--- src/rtl/dualportram_arb_pkg.sv ---
// Shared constants and helpers for the dualportram port-A arbiter.
//   READ_LATENCY : edges from the request handshake to the rvalid strobe
//   clog2()      : index width for a requester count
package dualportram_arb_pkg;

  localparam int READ_LATENCY = 2;

  function automatic int clog2(input int n);
    int r;
    r = 0;
    for (int i = 0; i < 31; i++) begin
      if ((1 << i) < n) r = i + 1;
    end
    return r;
  endfunction

endpackage

--- src/rtl/rr_arbiter.sv ---
// Round-robin arbiter with a rotating priority pointer.
//   clk, reset : clock, synchronous active-high reset (pointer -> 0)
//   i_req      : request vector, one bit per requester
//   i_advance  : a grant was taken this cycle; move the pointer past the winner
//   o_gnt      : one-hot (or zero) grant, forced to zero while reset is high
module rr_arbiter
  import dualportram_arb_pkg::*;
#(
  parameter int NREQ = 4
) (
  input  logic            clk,
  input  logic            reset,
  input  logic [NREQ-1:0] i_req,
  input  logic            i_advance,
  output logic [NREQ-1:0] o_gnt
);

  localparam int PW = clog2(NREQ);

  logic [PW-1:0]   r_ptr;
  logic [PW-1:0]   w_ptr_next;
  logic [NREQ-1:0] w_mask;
  logic [NREQ-1:0] w_masked;
  logic [NREQ-1:0] w_pick;
  logic [NREQ-1:0] w_gnt;

  // Requesters at or above the pointer are scanned first; if none of them
  // asks, the scan wraps to the lowest requesting index.
  always_comb begin
    w_mask = '0;
    for (int i = 0; i < NREQ; i++) begin
      w_mask[i] = (PW'(i) >= r_ptr);
    end
  end

  assign w_masked = i_req & w_mask;
  assign w_pick   = (|w_masked) ? w_masked : i_req;
  // Isolate the lowest set bit of the chosen vector.
  assign w_gnt    = w_pick & (~w_pick + NREQ'(1));
  assign o_gnt    = reset ? '0 : w_gnt;

  always_comb begin
    w_ptr_next = r_ptr;
    for (int i = 0; i < NREQ; i++) begin
      if (w_gnt[i]) w_ptr_next = (i == NREQ - 1) ? '0 : PW'(i + 1);
    end
  end

  always_ff @(posedge clk) begin
    if (reset) begin
      r_ptr <= '0;
    end else if (i_advance) begin
      r_ptr <= w_ptr_next;
    end
  end

endmodule

--- src/rtl/dualportram_port_arbiter.sv ---
// Shares port A of a dualportram among NREQ requesters.
//   clk, reset     : clock, synchronous active-high reset
//   req/req_we     : per-requester valid and write flag
//   req_address    : flattened 32-bit addresses, requester i at [32*i +: 32]
//   req_din        : flattened write data, requester i at [WIDTH*i +: WIDTH]
//   gnt            : combinational ready, one-hot or zero
//   rvalid/rdata   : read response strobe per requester, shared read data
//   oob_err        : sticky flag, set by any access at/above ram_length
//   ram_*          : registered command to the RAM, ram_dout/ram_length back
//
// Handshake: requester i is accepted at a rising edge where req[i] and gnt[i]
// are both 1. Until then it holds req and payload steady; dropping req before
// acceptance withdraws the request. gnt never depends on req_we/req_address.
module dualportram_port_arbiter
  import dualportram_arb_pkg::*;
#(
  parameter int NREQ  = 4,
  parameter int WIDTH = 32
) (
  input  logic                  clk,
  input  logic                  reset,
  input  logic [NREQ-1:0]       req,
  input  logic [NREQ-1:0]       req_we,
  input  logic [NREQ*32-1:0]    req_address,
  input  logic [NREQ*WIDTH-1:0] req_din,
  output logic [NREQ-1:0]       gnt,
  output logic [NREQ-1:0]       rvalid,
  output logic [WIDTH-1:0]      rdata,
  output logic                  oob_err,
  output logic                  ram_we,
  output logic                  ram_oe,
  output logic [31:0]           ram_address,
  output logic [WIDTH-1:0]      ram_din,
  input  logic [WIDTH-1:0]      ram_dout,
  input  logic [31:0]           ram_length
);

  logic [NREQ-1:0]  w_gnt;
  logic             w_accept;
  logic             w_sel_we;
  logic [31:0]      w_sel_addr;
  logic [WIDTH-1:0] w_sel_din;
  logic             w_in_range;

  logic             r_ram_we;
  logic             r_ram_oe;
  logic [31:0]      r_ram_address;
  logic [WIDTH-1:0] r_ram_din;
  logic             r_oob_err;
  // Read response pipeline: one-hot owner (zero = empty slot) and OOB bit.
  logic [NREQ-1:0]  r_pipe_owner [READ_LATENCY];
  logic             r_pipe_oob   [READ_LATENCY];

  rr_arbiter #(.NREQ(NREQ)) u_rr (
    .clk       (clk),
    .reset     (reset),
    .i_req     (req),
    .i_advance (w_accept),
    .o_gnt     (w_gnt)
  );

  assign gnt      = w_gnt;
  assign w_accept = |(req & w_gnt);

  always_comb begin
    w_sel_we   = 1'b0;
    w_sel_addr = '0;
    w_sel_din  = '0;
    for (int i = 0; i < NREQ; i++) begin
      if (w_gnt[i]) begin
        w_sel_we   = req_we[i];
        w_sel_addr = req_address[32*i +: 32];
        w_sel_din  = req_din[WIDTH*i +: WIDTH];
      end
    end
  end

  assign w_in_range = (w_sel_addr < ram_length);

  always_ff @(posedge clk) begin
    if (reset) begin
      r_ram_we      <= 1'b0;
      r_ram_oe      <= 1'b0;
      r_ram_address <= '0;
      r_ram_din     <= '0;
      r_oob_err     <= 1'b0;
      for (int s = 0; s < READ_LATENCY; s++) begin
        r_pipe_owner[s] <= '0;
        r_pipe_oob[s]   <= 1'b0;
      end
    end else begin
      // Out-of-range accesses are accepted but never reach the RAM.
      r_ram_we <= w_accept & w_sel_we & w_in_range;
      r_ram_oe <= w_accept & ~w_sel_we & w_in_range;
      if (w_accept) begin
        r_ram_address <= w_sel_addr;
        r_ram_din     <= w_sel_din;
      end
      if (w_accept && !w_in_range) r_oob_err <= 1'b1;
      // Out-of-range reads still get a response so the requester is not left waiting.
      r_pipe_owner[0] <= (w_accept && !w_sel_we) ? w_gnt : '0;
      r_pipe_oob[0]   <= ~w_in_range;
      for (int s = 1; s < READ_LATENCY; s++) begin
        r_pipe_owner[s] <= r_pipe_owner[s-1];
        r_pipe_oob[s]   <= r_pipe_oob[s-1];
      end
    end
  end

  assign ram_we      = r_ram_we;
  assign ram_oe      = r_ram_oe;
  assign ram_address = r_ram_address;
  assign ram_din     = r_ram_din;
  assign oob_err     = r_oob_err;
  assign rvalid      = r_pipe_owner[READ_LATENCY-1];
  // ram_dout is registered inside the RAM, so it lines up with the last stage.
  assign rdata       = r_pipe_oob[READ_LATENCY-1] ? '0 : ram_dout;

endmodule

--- config.mk ---
export PLATFORM = asap7
export DESIGN_NAME = dualportram_port_arbiter
export DESIGN_NICKNAME = d
export VERILOG_FILES = /design/src/rtl/dualportram_arb_pkg.sv /design/src/rtl/rr_arbiter.sv /design/src/rtl/dualportram_port_arbiter.sv
export SDC_FILE = /design/constraint.sdc
export NUM_CORES = 1
export LEC_CHECK = 0
export BUFFER_PORTS_ARGS = -buffer_cell BUFx2_ASAP7_75t_R
export CAP_MARGIN = 10
export CORE_MARGIN = 2
export CORE_UTILIZATION = 30
export CORNER = TC
export DETAILED_ROUTE_END_ITERATION = 12
export PLACE_DENSITY = 0.64
export SYNTH_ARGS = -nofsm -noshare
export SYNTH_HDL_FRONTEND = slang
export SYNTH_HIERARCHICAL = 1
export SYNTH_MINIMUM_KEEP_SIZE = 0
export SYNTH_SLANG_ARGS = --single-unit
--- constraint.sdc ---
# times in ps, capacitances in fF
create_clock -name clk -period 530 [get_ports clk]
set_input_delay 79.5 -clock clk [delete_from_list [all_inputs] [get_ports clk]]
set_output_delay 79.5 -clock clk [all_outputs]
set_load 2 [all_outputs]
--- asap7_excerpts/config.mk ---
# From asap7/config.mk (excerpt)
# A value set with ?= is a default, which the design's own settings replace.
export DONT_USE_CELLS          = *x1p*_ASAP7* *xp*_ASAP7*
export DONT_USE_CELLS          += SDF* ICG*
export PLACE_DENSITY ?= 0.60
export MIN_ROUTING_LAYER       ?= M2
export MIN_CLK_ROUTING_LAYER   ?= M4
export MAX_ROUTING_LAYER       ?= M7
--- asap7_excerpts/tech.lef ---
# From asap7/lef/asap7_tech_1x_201209.lef (excerpt)
LAYER M1
  TYPE ROUTING ;
  DIRECTION VERTICAL ;
  PITCH 0.036 ;
  WIDTH 0.018 ;
END M1
LAYER M2
  TYPE ROUTING ;
  DIRECTION HORIZONTAL ;
  WIDTH 0.018 ;
  PITCH 0.045 0.036 ;
END M2
LAYER M3
  TYPE ROUTING ;
  DIRECTION VERTICAL ;
  PITCH 0.036 ;
  WIDTH 0.018 ;
END M3
LAYER M4
  TYPE ROUTING ;
  DIRECTION HORIZONTAL ;
  PITCH 0.048 ;
  WIDTH 0.024 ;
END M4
LAYER M5
  TYPE ROUTING ;
  DIRECTION VERTICAL ;
  PITCH 0.048 ;
  WIDTH 0.024 ;
END M5
LAYER M6
  TYPE ROUTING ;
  DIRECTION HORIZONTAL ;
  PITCH 0.064 ;
  WIDTH 0.032 ;
END M6
LAYER M7
  TYPE ROUTING ;
  DIRECTION VERTICAL ;
  PITCH 0.064 ;
  WIDTH 0.032 ;
  TYPE ROUTING ;
  DIRECTION VERTICAL ;
END M7
# From asap7/lef/asap7sc7p5t_28_R_1x_220121a.lef (excerpt)
SITE asap7sc7p5t
  CLASS CORE ;
  SIZE 0.054 BY 0.270 ;
END asap7sc7p5t
--- asap7_excerpts/setRC.tcl ---
# From asap7/setRC.tcl (excerpt)
# kohm/um and fF/um, for estimates until the routed wires are extracted.
set_layer_rc -layer M2 -resistance 4.62311E-02 -capacitance 1.84542E-01
set_layer_rc -layer M3 -resistance 3.63251E-02 -capacitance 1.53955E-01
set_layer_rc -layer M4 -resistance 2.03083E-02 -capacitance 1.89434E-01
set_layer_rc -layer M5 -resistance 1.93005E-02 -capacitance 1.71593E-01
set_layer_rc -layer M6 -resistance 1.18619E-02 -capacitance 1.76146E-01
set_layer_rc -layer M7 -resistance 1.25311E-02 -capacitance 1.47030E-01
set_wire_rc -signal -resistance 3.23151E-02 -capacitance 1.73323E-01
set_wire_rc -clock -resistance 5.13971E-02 -capacitance 1.44549E-01
--- asap7_excerpts/cells.lib ---
/* Excerpt of the cell library that the flow read, with its values unchanged. Cells: for some kinds
   of gate, the type with the most instances after synthesis (run 1). It also covers part of the
   worst setup path after layout (run 1). Some of that path's arcs have their delay table, in full.
   Further tables are examples, with their first few index points only. Units and nominal
   conditions, the same in each file, are given once. Everything else is left out. */
/* asap7/lib/NLDM/asap7sc7p5t_INVBUF_RVT_TT_nldm_220122.lib.gz */
library (asap7sc7p5t_INVBUF_RVT_TT_nldm_211120) {
  delay_model : table_lookup;
  capacitive_load_unit (1,ff);
  leakage_power_unit : "1pW";
  time_unit : "1ps";
  voltage_unit : "1V";
  nom_temperature : 25;
  nom_voltage : 0.7;
  operating_conditions (PVT_0P7V_25C) {
    process : 1;
    temperature : 25;
    voltage : 0.7;
  }
  lu_table_template (delay_template_7x7_x1) {
    variable_1 : input_net_transition;
    variable_2 : total_output_net_capacitance;
  }
  cell (BUFx2_ASAP7_75t_R) {
    area : 0.0729;
    leakage_power () {
      value : 136.426;
    }
    pin (Y) {
      direction : output;
      function : "A";
    }
    pin (A) {
      direction : input;
      capacitance : 0.534279;
      rise_capacitance : 0.534279;
      fall_capacitance : 0.53423;
    }
  }
  cell (BUFx3_ASAP7_75t_R) {
    area : 0.08748;
    pin (Y) {
      direction : output;
      function : "A";
      timing () {
        related_pin : "A";
        timing_sense : positive_unate;
        timing_type : combinational;
        cell_rise (delay_template_7x7_x1) {
          index_1 ("5, 10, 20, 40, 80, 160, 320");
          index_2 ("1.44, 2.88, 5.76, 11.52, 23.04, 46.08, 92.16");
          values ( \
            "15.3359, 17.743, 21.9643, 29.8402, 45.2127, 75.7325, 136.685", \
            "17.108, 19.5031, 23.7218, 31.6066, 46.9681, 77.5072, 138.462", \
            "20.3993, 22.7706, 26.961, 34.7612, 50.1283, 80.6707, 141.619", \
            "25.6271, 28.069, 32.3295, 40.228, 55.5787, 85.9752, 146.954", \
            "32.6833, 35.2581, 39.5581, 47.4627, 62.842, 93.3083, 154.336", \
            "41.9449, 44.8229, 49.3642, 57.2867, 72.6131, 103.187, 164.469", \
            "53.6869, 56.99, 62.0785, 70.2437, 85.4655, 115.86, 176.886" \
          );
        }
      }
    }
    pin (A) {
      direction : input;
      capacitance : 0.62959;
      rise_capacitance : 0.62959;
      fall_capacitance : 0.629566;
    }
  }
  cell (INVx1_ASAP7_75t_R) {
    area : 0.04374;
    leakage_power () {
      value : 51.1588;
    }
    pin (Y) {
      direction : output;
      function : "!A";
    }
    pin (A) {
      direction : input;
      capacitance : 0.619928;
      rise_capacitance : 0.619928;
      fall_capacitance : 0.619647;
    }
  }
}
/* asap7/lib/NLDM/asap7sc7p5t_OA_RVT_TT_nldm_211120.lib.gz */
library (asap7sc7p5t_OA_RVT_TT_nldm_211120) {
  power_lut_template (power_template_7x7_x1) {
    variable_1 : input_transition_time;
    variable_2 : total_output_net_capacitance;
  }
  cell (OA211x2_ASAP7_75t_R) {
    area : 0.11664;
    leakage_power () {
      value : 158.446;
    }
    pin (Y) {
      direction : output;
      function : "(A1 * B * C) + (A2 * B * C)";
      internal_power () {
        related_pin : "C";
        when : "(!A1 * A2 * B)";
        rise_power (power_template_7x7_x1) {
          index_1 ("5, 10");
          index_2 ("1.44, 2.88");
          values ( \
            "0.182451, 0.188444", \
            "0.18054, 0.186668" \
          );
        }
      }
    }
    pin (A1) {
      direction : input;
      capacitance : 0.488092;
      rise_capacitance : 0.483123;
      fall_capacitance : 0.488092;
    }
    pin (A2) {
      direction : input;
      capacitance : 0.516908;
      rise_capacitance : 0.516651;
      fall_capacitance : 0.516908;
    }
    pin (B) {
      direction : input;
      capacitance : 0.393812;
      rise_capacitance : 0.393812;
      fall_capacitance : 0.387549;
    }
    pin (C) {
      direction : input;
      capacitance : 0.404454;
      rise_capacitance : 0.404454;
      fall_capacitance : 0.395856;
    }
  }
}
/* asap7/lib/NLDM/asap7sc7p5t_SEQ_RVT_TT_nldm_220123.lib */
library (asap7sc7p5t_SEQ_RVT_TT_nldm_220123) {
  lu_table_template (delay_template_7x7) {
    variable_1 : input_net_transition;
    variable_2 : total_output_net_capacitance;
  }
  power_lut_template (passive_power_template_7x1) {
    variable_1 : input_transition_time;
  }
  cell (DFFHQNx1_ASAP7_75t_R) {
    area : 0.2916;
    leakage_power () {
      value : 229.737;
    }
    pin (QN) {
      direction : output;
      function : "IQN";
      timing () {
        related_pin : "CLK";
        timing_sense : non_unate;
        timing_type : rising_edge;
        cell_fall (delay_template_7x7) {
          index_1 ("5, 10, 20, 40, 80, 160, 320");
          index_2 ("0.72, 1.44, 2.88, 5.76, 11.52, 23.04, 46.08");
          values ( \
            "45.3965, 50.6291, 58.9449, 71.3712, 92.0028, 130.155, 205.035", \
            "47.1353, 52.3665, 60.6831, 73.1098, 93.7363, 131.906, 206.78", \
            "50.4067, 55.6394, 63.9543, 76.3841, 97.0178, 135.181, 210.049", \
            "56.0443, 61.2689, 69.5821, 82.014, 102.663, 140.816, 215.688", \
            "63.7522, 69.0054, 77.3232, 89.7627, 110.403, 148.556, 223.446", \
            "74.2208, 79.4393, 87.7537, 100.194, 120.85, 159.017, 233.905", \
            "88.24, 93.4425, 101.744, 114.199, 134.848, 173.039, 247.907" \
          );
        }
      }
    }
    pin (CLK) {
      direction : input;
      capacitance : 0.474736;
      rise_capacitance : 0.474467;
      fall_capacitance : 0.474736;
      internal_power () {
        when : "(!D * !QN)";
        fall_power (passive_power_template_7x1) {
          index_1 ("5, 10, 20");
          values ( \
            "0.573837, 0.570405, 0.564506" \
          );
        }
      }
    }
    pin (D) {
      direction : input;
      capacitance : 0.558822;
      rise_capacitance : 0.558822;
      fall_capacitance : 0.555706;
    }
    ff (IQN,IQNN) {
      clocked_on : "CLK";
      next_state : "!D";
    }
  }
}
/* asap7/lib/NLDM/asap7sc7p5t_SIMPLE_RVT_TT_nldm_211120.lib.gz */
library (asap7sc7p5t_SIMPLE_RVT_TT_nldm_211120) {
  lu_table_template (delay_template_7x7_x1) {
    variable_1 : input_net_transition;
    variable_2 : total_output_net_capacitance;
  }
  cell (AND2x2_ASAP7_75t_R) {
    area : 0.08748;
    leakage_power () {
      value : 149.786;
    }
    pin (Y) {
      direction : output;
      function : "(A * B)";
    }
    pin (A) {
      direction : input;
      capacitance : 0.483326;
      rise_capacitance : 0.483326;
      fall_capacitance : 0.470103;
    }
    pin (B) {
      direction : input;
      capacitance : 0.526322;
      rise_capacitance : 0.526025;
      fall_capacitance : 0.526322;
    }
  }
  cell (OR5x1_ASAP7_75t_R) {
    area : 0.11664;
    pin (Y) {
      direction : output;
      function : "(A) + (B) + (C) + (D) + (E)";
      timing () {
        related_pin : "B";
        timing_sense : positive_unate;
        timing_type : combinational;
        cell_fall (delay_template_7x7_x1) {
          index_1 ("5, 10, 20, 40, 80, 160, 320");
          index_2 ("0.72, 1.44, 2.88, 5.76, 11.52, 23.04, 46.08");
          values ( \
            "40.2912, 44.8073, 52.0783, 63.9474, 84.4972, 122.653, 197.505", \
            "41.3453, 45.8883, 53.1285, 65.0112, 85.5596, 123.711, 198.561", \
            "43.4673, 48.015, 55.2629, 67.1346, 87.6673, 125.863, 200.691", \
            "47.8563, 52.3407, 59.5825, 71.4489, 92.0036, 130.148, 205.004", \
            "55.5851, 60.2643, 67.7799, 79.8665, 100.514, 138.732, 213.563", \
            "67.1004, 71.9537, 79.4567, 91.8224, 112.855, 151.625, 226.544", \
            "84.306, 89.5504, 97.5761, 110.228, 131.456, 170.203, 245.729" \
          );
        }
      }
    }
    pin (A) {
      direction : input;
      capacitance : 0.516661;
      rise_capacitance : 0.516661;
      fall_capacitance : 0.515297;
    }
    pin (B) {
      direction : input;
      capacitance : 0.469667;
      rise_capacitance : 0.458156;
      fall_capacitance : 0.469667;
    }
    pin (C) {
      direction : input;
      capacitance : 0.468006;
      rise_capacitance : 0.456165;
      fall_capacitance : 0.468006;
    }
    pin (D) {
      direction : input;
      capacitance : 0.468636;
      rise_capacitance : 0.457041;
      fall_capacitance : 0.468636;
    }
    pin (E) {
      direction : input;
      capacitance : 0.505944;
      rise_capacitance : 0.493509;
      fall_capacitance : 0.505944;
    }
  }
}
# The excerpt's cells in the synthesized netlist (run 1)
synth_cells_by_type:
  columns: ["lib_cell", "count", "total_area_um2"]
  rows:
  - ["INVx1", 125, 5.468]
  - ["OA211x2", 102, 11.897]
  - ["AND2x2", 88, 7.698]
  - ["DFFHQNx1", 79, 23.036]
  - ["BUFx2", 59, 4.301]
  - ["BUFx3", 4, 0.350]
  - ["OR5x1", 3, 0.350]
  - ["other types (37)", 358, 41.786]
  - ["all cells", 818, 94.887]

# Slew, load and delay along the final worst setup path (run 1)
# With extracted wires. A load is pins plus wire; the timer also models wire resistance, so a delay can differ from the table's value at that load.
layout_path_start:
  kind: "flip-flop to flip-flop"
  launch_clk_at_ps: 66.6
layout_path_arcs:
  columns: ["lib_cell", "arc", "edge_in_out", "input_wire_delay_ps", "input_transition_ps", "output_load_fF", "arc_delay_ps"]
  rows:
  - ["DFFHQNx1", "CLK to QN", "rise to fall", 0.0, 28.5, 4.44, 72.6]
  - ["INVx2", "A to Y", "fall to rise", 1.1, 47.8, 2.95, 21.6]
  - ["AND2x2", "A to Y", "rise to rise", 0.2, 25.0, 1.91, 25.3]
  - ["AO21x1", "A1 to Y", "rise to rise", 0.1, 14.1, 0.67, 18.5]
  - ["AND4x1", "D to Y", "rise to rise", 0.1, 10.9, 6.41, 55.9]
  - ["BUFx3", "A to Y", "rise to rise", 1.4, 65.5, 13.31, 45.5]
  - ["BUFx6f", "A to Y", "rise to rise", 4.0, 48.3, 9.50, 30.6]
  - ["AOI22x1", "A1 to Y", "rise to fall", 0.5, 20.7, 1.76, 14.4]
  - ["XNOR2x2", "B to Y", "fall to fall", 0.2, 19.9, 1.38, 29.6]
  - ["OR4x1", "A to Y", "fall to fall", 0.1, 11.7, 1.80, 38.5]
  - ["OR5x1", "B to Y", "fall to fall", 0.2, 22.1, 2.36, 52.9]
  - ["OR4x1", "A to Y", "fall to fall", 0.4, 28.9, 1.63, 42.3]
  - ["AO32x1", "A1 to Y", "fall to fall", 0.2, 20.8, 2.32, 37.3]
  - ["AND2x2", "A to Y", "fall to fall", 0.2, 22.8, 0.61, 24.6]
layout_path_end:
  arrival_ps: 584.9
  required_time_ps: 592.2
  slack_ps: 7.3

==> results of run 1 <==
-- sequential cells by signal (all words and copies together) (netlist names) --
signal and count:
ram_we 1, ram_din 32, r_pipe_oob 2, oob_err 1, r_pipe_owner 8, ram_oe 1, u_rr/r_ptr 2, ram_address 32
-- area by class of cell --
class                      count  area (um2)  area share
tap                          130        3.79      0.0281
timing repair buffer         520        40.1       0.297
sequential                    79        23.0       0.171
multi-input combinational    540        60.3       0.446
inverter                     128        5.76      0.0426
clock inverter                 4       0.627     0.00464
clock buffer                  12        1.44      0.0107
-- how the worst max path moves through the flow --
stage | to | start | slack (ps)
6_report | ram_oe | u_rr/r_ptr[1] | 7
5_1_grt | ram_oe | u_rr/r_ptr[1] | -0.2
4_1_cts | ram_oe | u_rr/r_ptr[1] | 4
3_5_place_dp | r_pipe_oob[0][0] | req[2] | -19
3_3_place_gp | r_pipe_oob[0][0] | req[2] | -12
2_1_floorplan | u_rr/r_ptr[1] | req[2] | 8
-- per-layer routing --
layer | vias to the layer above | GRT usage
M1 | 3830 | -
M2 | 5004 | 0.182
M3 | 892 | 0.162
M4 | 259 | 0.0676
M5 | 2 | 0.0545
M6 | 0 | 0
M7 | - | 0
-- layout by cell type, fill, tap and decap left out, drive strengths merged, types with 4 or more instances in the layout --
cell	count
BUF	532
INV	131
OA211	102
AND2	90
DFFHQN	79
AO21	52
NAND2	51
OR3	39
AO221	36
OAI21	17
NOR2	17
AO222	15
XNOR2	15
OA21	12
OR4	11
AND3	10
MAJ	8
OA22	7
AND4	7
AO22	6
OR2	6
AOI211	6
AOI22	5
OA31	4
AO211	4
AO31	4
-- critical path: stages (launching register included) --
cell	delay (ps)
DFFHQNx1	73
INVx2	22
AND2x2	25
AO21x1	19
AND4x1	56
BUFx3	46
BUFx6f	31
AOI22x1	14
XNOR2x2	30
OR4x1	39
OR5x1	53
OR4x1	42
AO32x1	37
AND2x2	25
-- power groups by stage --
stage                     Combinational (mW)  Sequential [mW]  Clock [mW]
after floorplan                        0.196            0.216           0
after global placement                 0.305            0.218           0
after detailed placement               0.306            0.218           0
after CTS                              0.307            0.210       0.127
after global routing                   0.320            0.211       0.132
final                                  0.306            0.210       0.125
-- kinds of logic (layout without fill, tap and decap cells) --
family / after synthesis / in the layout
compound gates: 280 / 280
xor+xnor: 16 / 16
fa+ha+maj: 8 / 8
buf+inv: 199 / 664
flops: 79 / 79
simple gates: 236 / 236
-- timing repair --
item	CTS	global route
resized for setup	0	2
endpoints found under the setup margin	0	4
hold buffers	0	0
setup buffers	0	3
==> metrics, run 1 <==
adder-cell share of the synthesized area=0.0111; CP Data Required Time=roughly 590 ps; proportion of layout cells with a drive suffix above 1=0.635; total gr overflow=0; DR top layer=M6; DRT iter0 DRCs=203; PortBufs=436; drt first pass iters=4; first-pass GRT wire length=approximately 5.5 mm; VDD IR max=~1.5 mV; reg-to-reg startpoint=u_rr/r_ptr[1]; Yosys reg bits=between 70 and 80; worst setup margin=roughly 7.3 ps; hold depth=3; M2 WL=about 1.3 mm; Final Max Tran Viols=0; Site Rows=65; clk sinks=between 70 and 80; final hold violations=0; reg2reg path depth=13; GPL Wtd Cong=0.594; relative slew slack=0.404; Max-cap violations=0; vias in the first global route=9170; reg2reg end=ram_oe; area share of the leading cell type in the synthesized netlist=0.243; Routed M3 length=between 1.5 and 2 mm; Critical Path Sink Type=flip-flop; vias per cell=7.07; Final Setup Violations=0; Pleak=roughly 130 nW; Tmin final=between 500 and 600 ps; IO Pins=between 400 and 500; Skew-Pair Late Insertion Delay=about 67 ps; Nets=1608; detailed placement HPWL=3.33 mm; Worst Min Path Start=req_we[3]; WHS=around 32 ps; yosys warns=33; total CTS buffers=9; Mapped Cells=slightly above 800; post-synthesis sequential area ratio=0.243; Post-Syn Area=~95 um2; most frequent cell after synthesis=INVx1; drc violations=0; H-tree levels=3; CTS Root Cell=BUFx4; pwr dens=roughly 4700 nW/um2; vias=9987; diodes inserted=0; P&R area growth vs syn=42.3%; P_sw=0.212 mW; outcome=completed; CTS Buffer Depth=2; Fmax=around 1900 MHz; simple-gate share of the synthesized area=0.225; core area=roughly 310 um2; clock network power share=0.195; critical path class=reg -> reg; post-layout util=0.434; library cells used by synthesis=44; final setup TNS=0 ps; Routed WL=just under 4 mm; synthesized area per cell=around 0.12 um2; end of the worst hold path=r_pipe_owner[0][3]; Final Skew=5.44 ps; placed insts=between 1000 and 1500; Finished Layout Cells=roughly 1400; internal power=around 0.43 mW; Tot Pwr=about 0.64 mW; r2r setup slk=7 ps; wire length per cell=2.74 um; async set-reset flop share out of synthesis=0; leading area contributor after synthesis=DFFHQNx1; dpl ws=-18.8 ps; xor/xnor cell area share of the yosys netlist=0.0272; die area=approximately 470 um2; combinational power share=0.478; clk slew on worst S/H paths=29 ps; largest family of logic cells by synthesized area=compound AO/OA/AOI/OAI gates; Primary FF master, synth=DFFHQNx1; Flop pwr share=0.328; sw frac=0.331; die height=21.8 um; Initial Util=0.305; DIE WIDTH=about 22 um; Total GRT Usage=0.0938; post-route ant nets=0; Tcrit/Tclk final=0.986; post-synthesis compound-gate area fraction=0.372; syn_nets=around 1100; post-route cell area=135 um2; Placement Cell Area=about 130 um2; Worst Max-Slew Pin Slew=about 190 ps; CTS tree=done; fillers=1625; Startpoint Class=flip-flop; largest net degree at the start of global routing=63; most common library cells after synthesis=INVx1 (125), OA211x2 (102), AND2x2 (88); top post-synthesis cells by area=DFFHQNx1 (24%), OA211x2 (13%), AND2x2 (8.1%), INVx1 (5.8%), AO221x1 (5.5%); WP data arrival=between 500 and 600 ps; CP Max Fanout=16; hold crit path type=in -> reg; M4 routed WL=about 660 um
Power figures use the tool's default switching activity.
==> inputs of run 2 (changes only) <==
- CORE_UTILIZATION: 30 -> 46
- PLACE_DENSITY: 0.64 -> 0.87
==> metrics, run 2 (synthesis results as in run 1) <==
area of the multi-input gates=60.3 um2 (about the same); storage element area=23.0 um2 (unchanged); post-route ant nets=0 (unchanged); internal power=0.411 mW (-3.9%); proportion of layout cells with a drive suffix above 1=0.631 (-0.00402); VDD IR max=1.56 mV (+1.2%); diodes inserted=0 (unchanged); Fmax=1910 MHz (about the same); combinational power share=0.486 (+0.008); clk slew on worst S/H paths=28 ps (about the same); Nets=1594 (-0.87%); final setup TNS=0 ps (unchanged); largest net degree at the start of global routing=38 (-40%); clk sinks=79 (unchanged); die area=337 um2 (-29%); critical path class=reg -> reg; CTS tree=done; CP Max Fanout=7 (-9); Initial Util=0.472 (+0.167); Tcrit/Tclk final=0.987 (about the same); vias=9935 (-0.52%); most common cell after layout, fill and taps aside=BUFx2; Total GRT Usage=0.121 (+0.0276); Finished Layout Cells=1373 (-2.8%); Max-cap violations=0 (unchanged); hold buffers post-CTS=0 (unchanged); hold depth=3 (unchanged); Critical Path Sink Type=flip-flop; Pleak=123 nW (-2.3%); vias per cell=7.24 (+2.4%); die height=18.4 um (-16%); reg2reg path depth=14 (+1); WP data arrival=583 ps (-2 ps); Final Skew=5.35 ps (-0.0831 ps); Site Rows=52 (-20%); Worst Max-Slew Pin Slew=176 ps (-14.3 ps); wire length per cell=2.64 um (-4.0%); dpl ws=-21.5 ps (-2.70 ps); Flop pwr share=0.338 (+0.010); pwr dens=4680 nW/um2 (-1.4%); Tot Pwr=0.621 mW (-3.1%); relative slew slack=0.449 (+0.0448); Final Max Tran Viols=0 (unchanged); drc violations=0 (unchanged); drt first pass iters=4 (unchanged); clock network power share=0.176 (-0.019); P_sw=0.209 mW (-1.4%); GPL Wtd Cong=0.621 (+4.6%); P&R area growth vs syn=39.9%; H-tree levels=3 (unchanged); placed insts=1351 (-3.1%); hold crit path type=in -> reg; DRT iter0 DRCs=333 (+64%); Final Setup Violations=0 (unchanged); Tmin final=523 ps (+0.213 ps); worst setup margin=7.12 ps (-0.213 ps); Skew-Pair Late Insertion Delay=65 ps (-2 ps); total gr overflow=0 (unchanged); DIE WIDTH=18.4 um (-16%); CTS Buffer Depth=2 (unchanged); IO Pins=437 (unchanged); core area=201 um2 (-35%); commonest non-fill, non-tap cells in the layout=BUFx2 (438), INVx1 (124), OA211x2 (102), AND2x2 (88), DFFHQNx1 (79); sw frac=0.337 (+0.00569); final hold violations=0 (unchanged); total CTS buffers=9 (unchanged); PortBufs=436 (unchanged); fillers=1061 (-35%); detailed placement HPWL=3.11 mm (-6.5%); outcome=completed; Startpoint Class=flip-flop; vias in the first global route=9143 (-0.29%); Routed WL=3.62 mm (-6.7%); CTS Root Cell=BUFx4; first-pass GRT wire length=5.21 mm (-5.9%); WHS=34.2 ps (+2.68 ps); CP Data Required Time=590 ps (-3 ps)
## run 2: changes by cell type in the layout (fill, tap and decap cells not counted), sizes merged
cell	delta
BUF	-15
INV	+1
## run 2: worst paths after layout
path	startpoint	to	slack (ps)
min	req_we[3]	r_pipe_owner[0][3]	34
min reg2reg	r_pipe_owner[0][1]	r_pipe_owner[0][5]	45
max	u_rr/r_ptr[1]	ram_oe	7
max reg2reg	u_rr/r_ptr[1]	ram_oe	7
## run 2: layout make-up
type                            instances  share of cell area
Sequential cell                        79               0.174
Clock buffer                           11             0.00835
Inverter                              128              0.0432
Timing Repair Buffer                  506               0.293
Tap cell                              104              0.0228
Multi-Input combinational cell        540               0.454
Clock inverter                          5             0.00527
## run 2: stage by stage
| stage | instance area [um2] | utilization |
|---|---|---|
| 6_report | 133 | 0.661 |
| 3_5_place_dp | 130 | 0.648 |
| 4_1_cts | 132 | 0.657 |
| 2_1_floorplan | 94.9 | - |
| 3_3_place_gp | 130 | 0.648 |
| 5_1_grt | 133 | 0.661 |
## run 2: worst max-delay path: stages, from the launching register on
cell	delay, ps
DFFHQNx1	74
INVx2	23
AO21x1	21
AO21x2	27
AND4x2	43
BUFx6f	25
AO21x1	21
OAI21x1	11
AO222x2	50
XNOR2x1	24
OR4x1	43
OR5x1	48
OR4x1	41
AO32x1	37
AND2x2	25
## run 2: repair_timing
action                                 in CTS  in global routing
gates resized for setup                     0                  6
setup buffers                               0                  5
setup endpoints to repair                   0                  4
endpoints found under the hold margin       0                  0
## run 2: power groups by stage
| stage | Clock, mW | Sequential (mW) | Combinational, mW |
|---|---|---|---|
| 2_1_floorplan | 0 | 0.216 | 0.196 |
| 3_3_place_gp | 0 | 0.218 | 0.296 |
| 6_report | 0.109 | 0.210 | 0.302 |
| 4_1_cts | 0.109 | 0.210 | 0.299 |
| 3_5_place_dp | 0 | 0.218 | 0.298 |
| 5_1_grt | 0.115 | 0.211 | 0.313 |
## run 2: routing by layer
metal	wire, um	share of wire	global-route usage	up-vias
M1	-	-	-	3801
M2	1050	0.29	0.224	4844
M3	1490	0.41	0.215	1033
M4	736	0.20	0.0972	255
M5	338	0.093	0.0677	2
M6	5	0.0014	0	0
M7	0	0	0	-
==> inputs of run 3 (changes only) <==
- BUFFER_PORTS_ARGS: -buffer_cell BUFx2_ASAP7_75t_R -> not set
- DONT_BUFFER_PORTS: not set -> 1
- PLACE_DENSITY: 0.87 -> 0.68
==> metrics, run 3 (synthesis results as in run 1) <==
Worst Min Path Start=reset; Critical Path Sink Type=flip-flop; end of the worst hold path=ram_address[0]; commonest non-fill, non-tap cells in the layout=INVx1 (123), OA211x2 (102), AND2x2 (88), DFFHQNx1 (79); vias=8067 (-19%); proportion of layout cells with a drive suffix above 1=0.419 (-0.212); reg2reg path depth=14 (unchanged); Final Setup Violations=0 (unchanged); die area=337 um2 (unchanged); GPL Wtd Cong=0.648 (+4.4%); total gr overflow=0 (unchanged); Skew-Pair Late Insertion Delay=65 ps (about the same); Tmin final=523 ps (+0.367 ps); WHS=6.31 ps (-27.9 ps); CTS Buffer Depth=2 (unchanged); Total GRT Usage=0.109 (-0.0121); P_sw=0.183 mW (-13%); core area=201 um2 (unchanged); most common cell after layout, fill and taps aside=INVx1; Max-cap violations=0 (unchanged); CP Max Fanout=18 (+11); drt first pass iters=6 (+2); Final Max Tran Viols=0 (unchanged); WP data arrival=584 ps (about the same); Site Rows=52 (unchanged); hold depth=1 (-2); vias per cell=8.86 (+23%); reg2reg end=ram_oe; slowest cell delay on critical path=71 ps (-3 ps); P&R area growth vs syn=4.18%; VDD IR max=2.30 mV (+48%); unrepaired setup endpoints after global routing=false; wire length per cell=3.60 um (+36%); storage element area=23.0 um2 (unchanged); largest net degree at the start of global routing=53 (+39%); die height=18.4 um (unchanged); Placement Cell Area=96.1 um2 (-26%); critical path class=reg -> reg; PortBufs=0 (-100%); Routed WL=3.27 mm (-9.6%); CTS tree=done; CP max-delay cell=DFFHQNx1; Final Skew=4.97 ps (-0.385 ps); relative slew slack=0.459 (+0.0102); fillers=1033 (-2.6%); H-tree levels=3 (unchanged); post-route ant nets=0 (unchanged); sequence of cells on the critical path=INVx2, AO21x1, AO21x2, AND4x1, BUFx6f, AO21x1, OAI21x1, AO222x2, XNOR2x1, OR4x1, OR5x1, OR4x1, AO32x1, AND2x2; Fmax=1910 MHz (about the same); outcome=completed; total CTS buffers=9 (unchanged); clk slew on worst S/H paths=26 ps (about the same); post-route cell area=98.9 um2 (-26%); Tcrit/Tclk final=0.987 (about the same); first-pass GRT wire length=4.59 mm (-12%); CP Data Required Time=591 ps (about the same); combinational power share=0.394 (-0.092); DIE WIDTH=18.4 um (unchanged); IO Pins=437 (unchanged); clock network power share=0.234 (+0.058); Worst Max-Slew Pin Slew=173 ps (-3.26 ps); pwr dens=5720 nW/um2 (+22%); Startpoint Class=flip-flop; hold buffers post-CTS=0 (unchanged); DRT iter0 DRCs=311 (-6.6%); reg-to-reg startpoint=u_rr/r_ptr[0]; final hold violations=0 (unchanged); CTS Root Cell=BUFx4; Initial Util=0.472 (unchanged); r2r setup slk=7 ps (about the same); Flop pwr share=0.372 (+0.034); area of the multi-input gates=60.3 um2 (about the same); vias in the first global route=7259 (-21%); Pleak=87.8 nW (-29%); diodes inserted=0 (unchanged); hold crit path type=in -> reg; detailed placement HPWL=2.79 mm (-10%); clk sinks=79 (unchanged); Nets=1132 (-29%); drc violations=0 (unchanged); sw frac=0.323 (-0.0143); internal power=0.383 mW (-6.9%); post-layout util=0.492 (-0.169)
[run 3: power by group through the flow]
stage / Sequential, mW / Clock, mW / Combinational (mW)
after floorplan: 0.216 / 0 / 0.196
after global placement: 0.218 / 0 / 0.217
after detailed placement: 0.218 / 0 / 0.220
after CTS: 0.210 / 0.134 / 0.221
after global routing: 0.211 / 0.139 / 0.232
final: 0.210 / 0.132 / 0.223
[run 3: cell type report]
class	count	area share
tap	104	0.0307
timing repair buffer	44	0.0475
sequential	79	0.233
clock inverter	2	0.00221
multi-input combinational	540	0.610
inverter	128	0.0581
clock buffer	13	0.0186
[run 3: timing repair]
action	4_1_cts	5_1_grt
endpoints found under the setup margin	4	4
cloned	0	0
setup buffers	1	5
pin swaps	0	1
gates resized for setup	1	5
[run 3: through the flow]
stage | power [mW] | setup slack [ps] | TNS (ps) | std cells
2_1_floorplan | 0.412 | 8.39 | 0 | 818
3_3_place_gp | 0.435 | 0.542 | 0 | 889
3_5_place_dp | 0.438 | -5.06 | -15.0 | 889
4_1_cts | 0.566 | 1.14 | 0 | 905
5_1_grt | 0.582 | 0.335 | 0 | 910
6_report | 0.565 | 6.75 | 0 | 910
[run 3: layer usage]
layer | up-vias | track usage | wire length, um
M1 | 2877 | - | -
M2 | 4027 | 0.192 | 941
M3 | 913 | 0.191 | 1300
M4 | 250 | 0.0960 | 683
M5 | 0 | 0.0665 | 345
M6 | 0 | 0 | 0
M7 | - | 0 | 0
[run 3: how the worst max path moves through the flow]
| stage | startpoint | to | slack (ps) |
|---|---|---|---|
| after global placement | req[2] | oob_err | 0.5 |
| final | u_rr/r_ptr[0] | ram_oe | 7 |
| after CTS | u_rr/r_ptr[1] | ram_oe | 1 |
| after floorplan | req[2] | u_rr/r_ptr[1] | 8 |
| after global routing | u_rr/r_ptr[1] | ram_oe | 0.3 |
| after detailed placement | req[2] | oob_err | -5 |
[run 3: critical path, delay by kind of cell (launching register included)]
kind	cells	cell delay, ps
XOR/XNOR	1	23
flip-flops	1	71
AO/OA/AOI/OAI	6	172
buffers and inverters	2	49
AND/OR/NAND/NOR	5	194
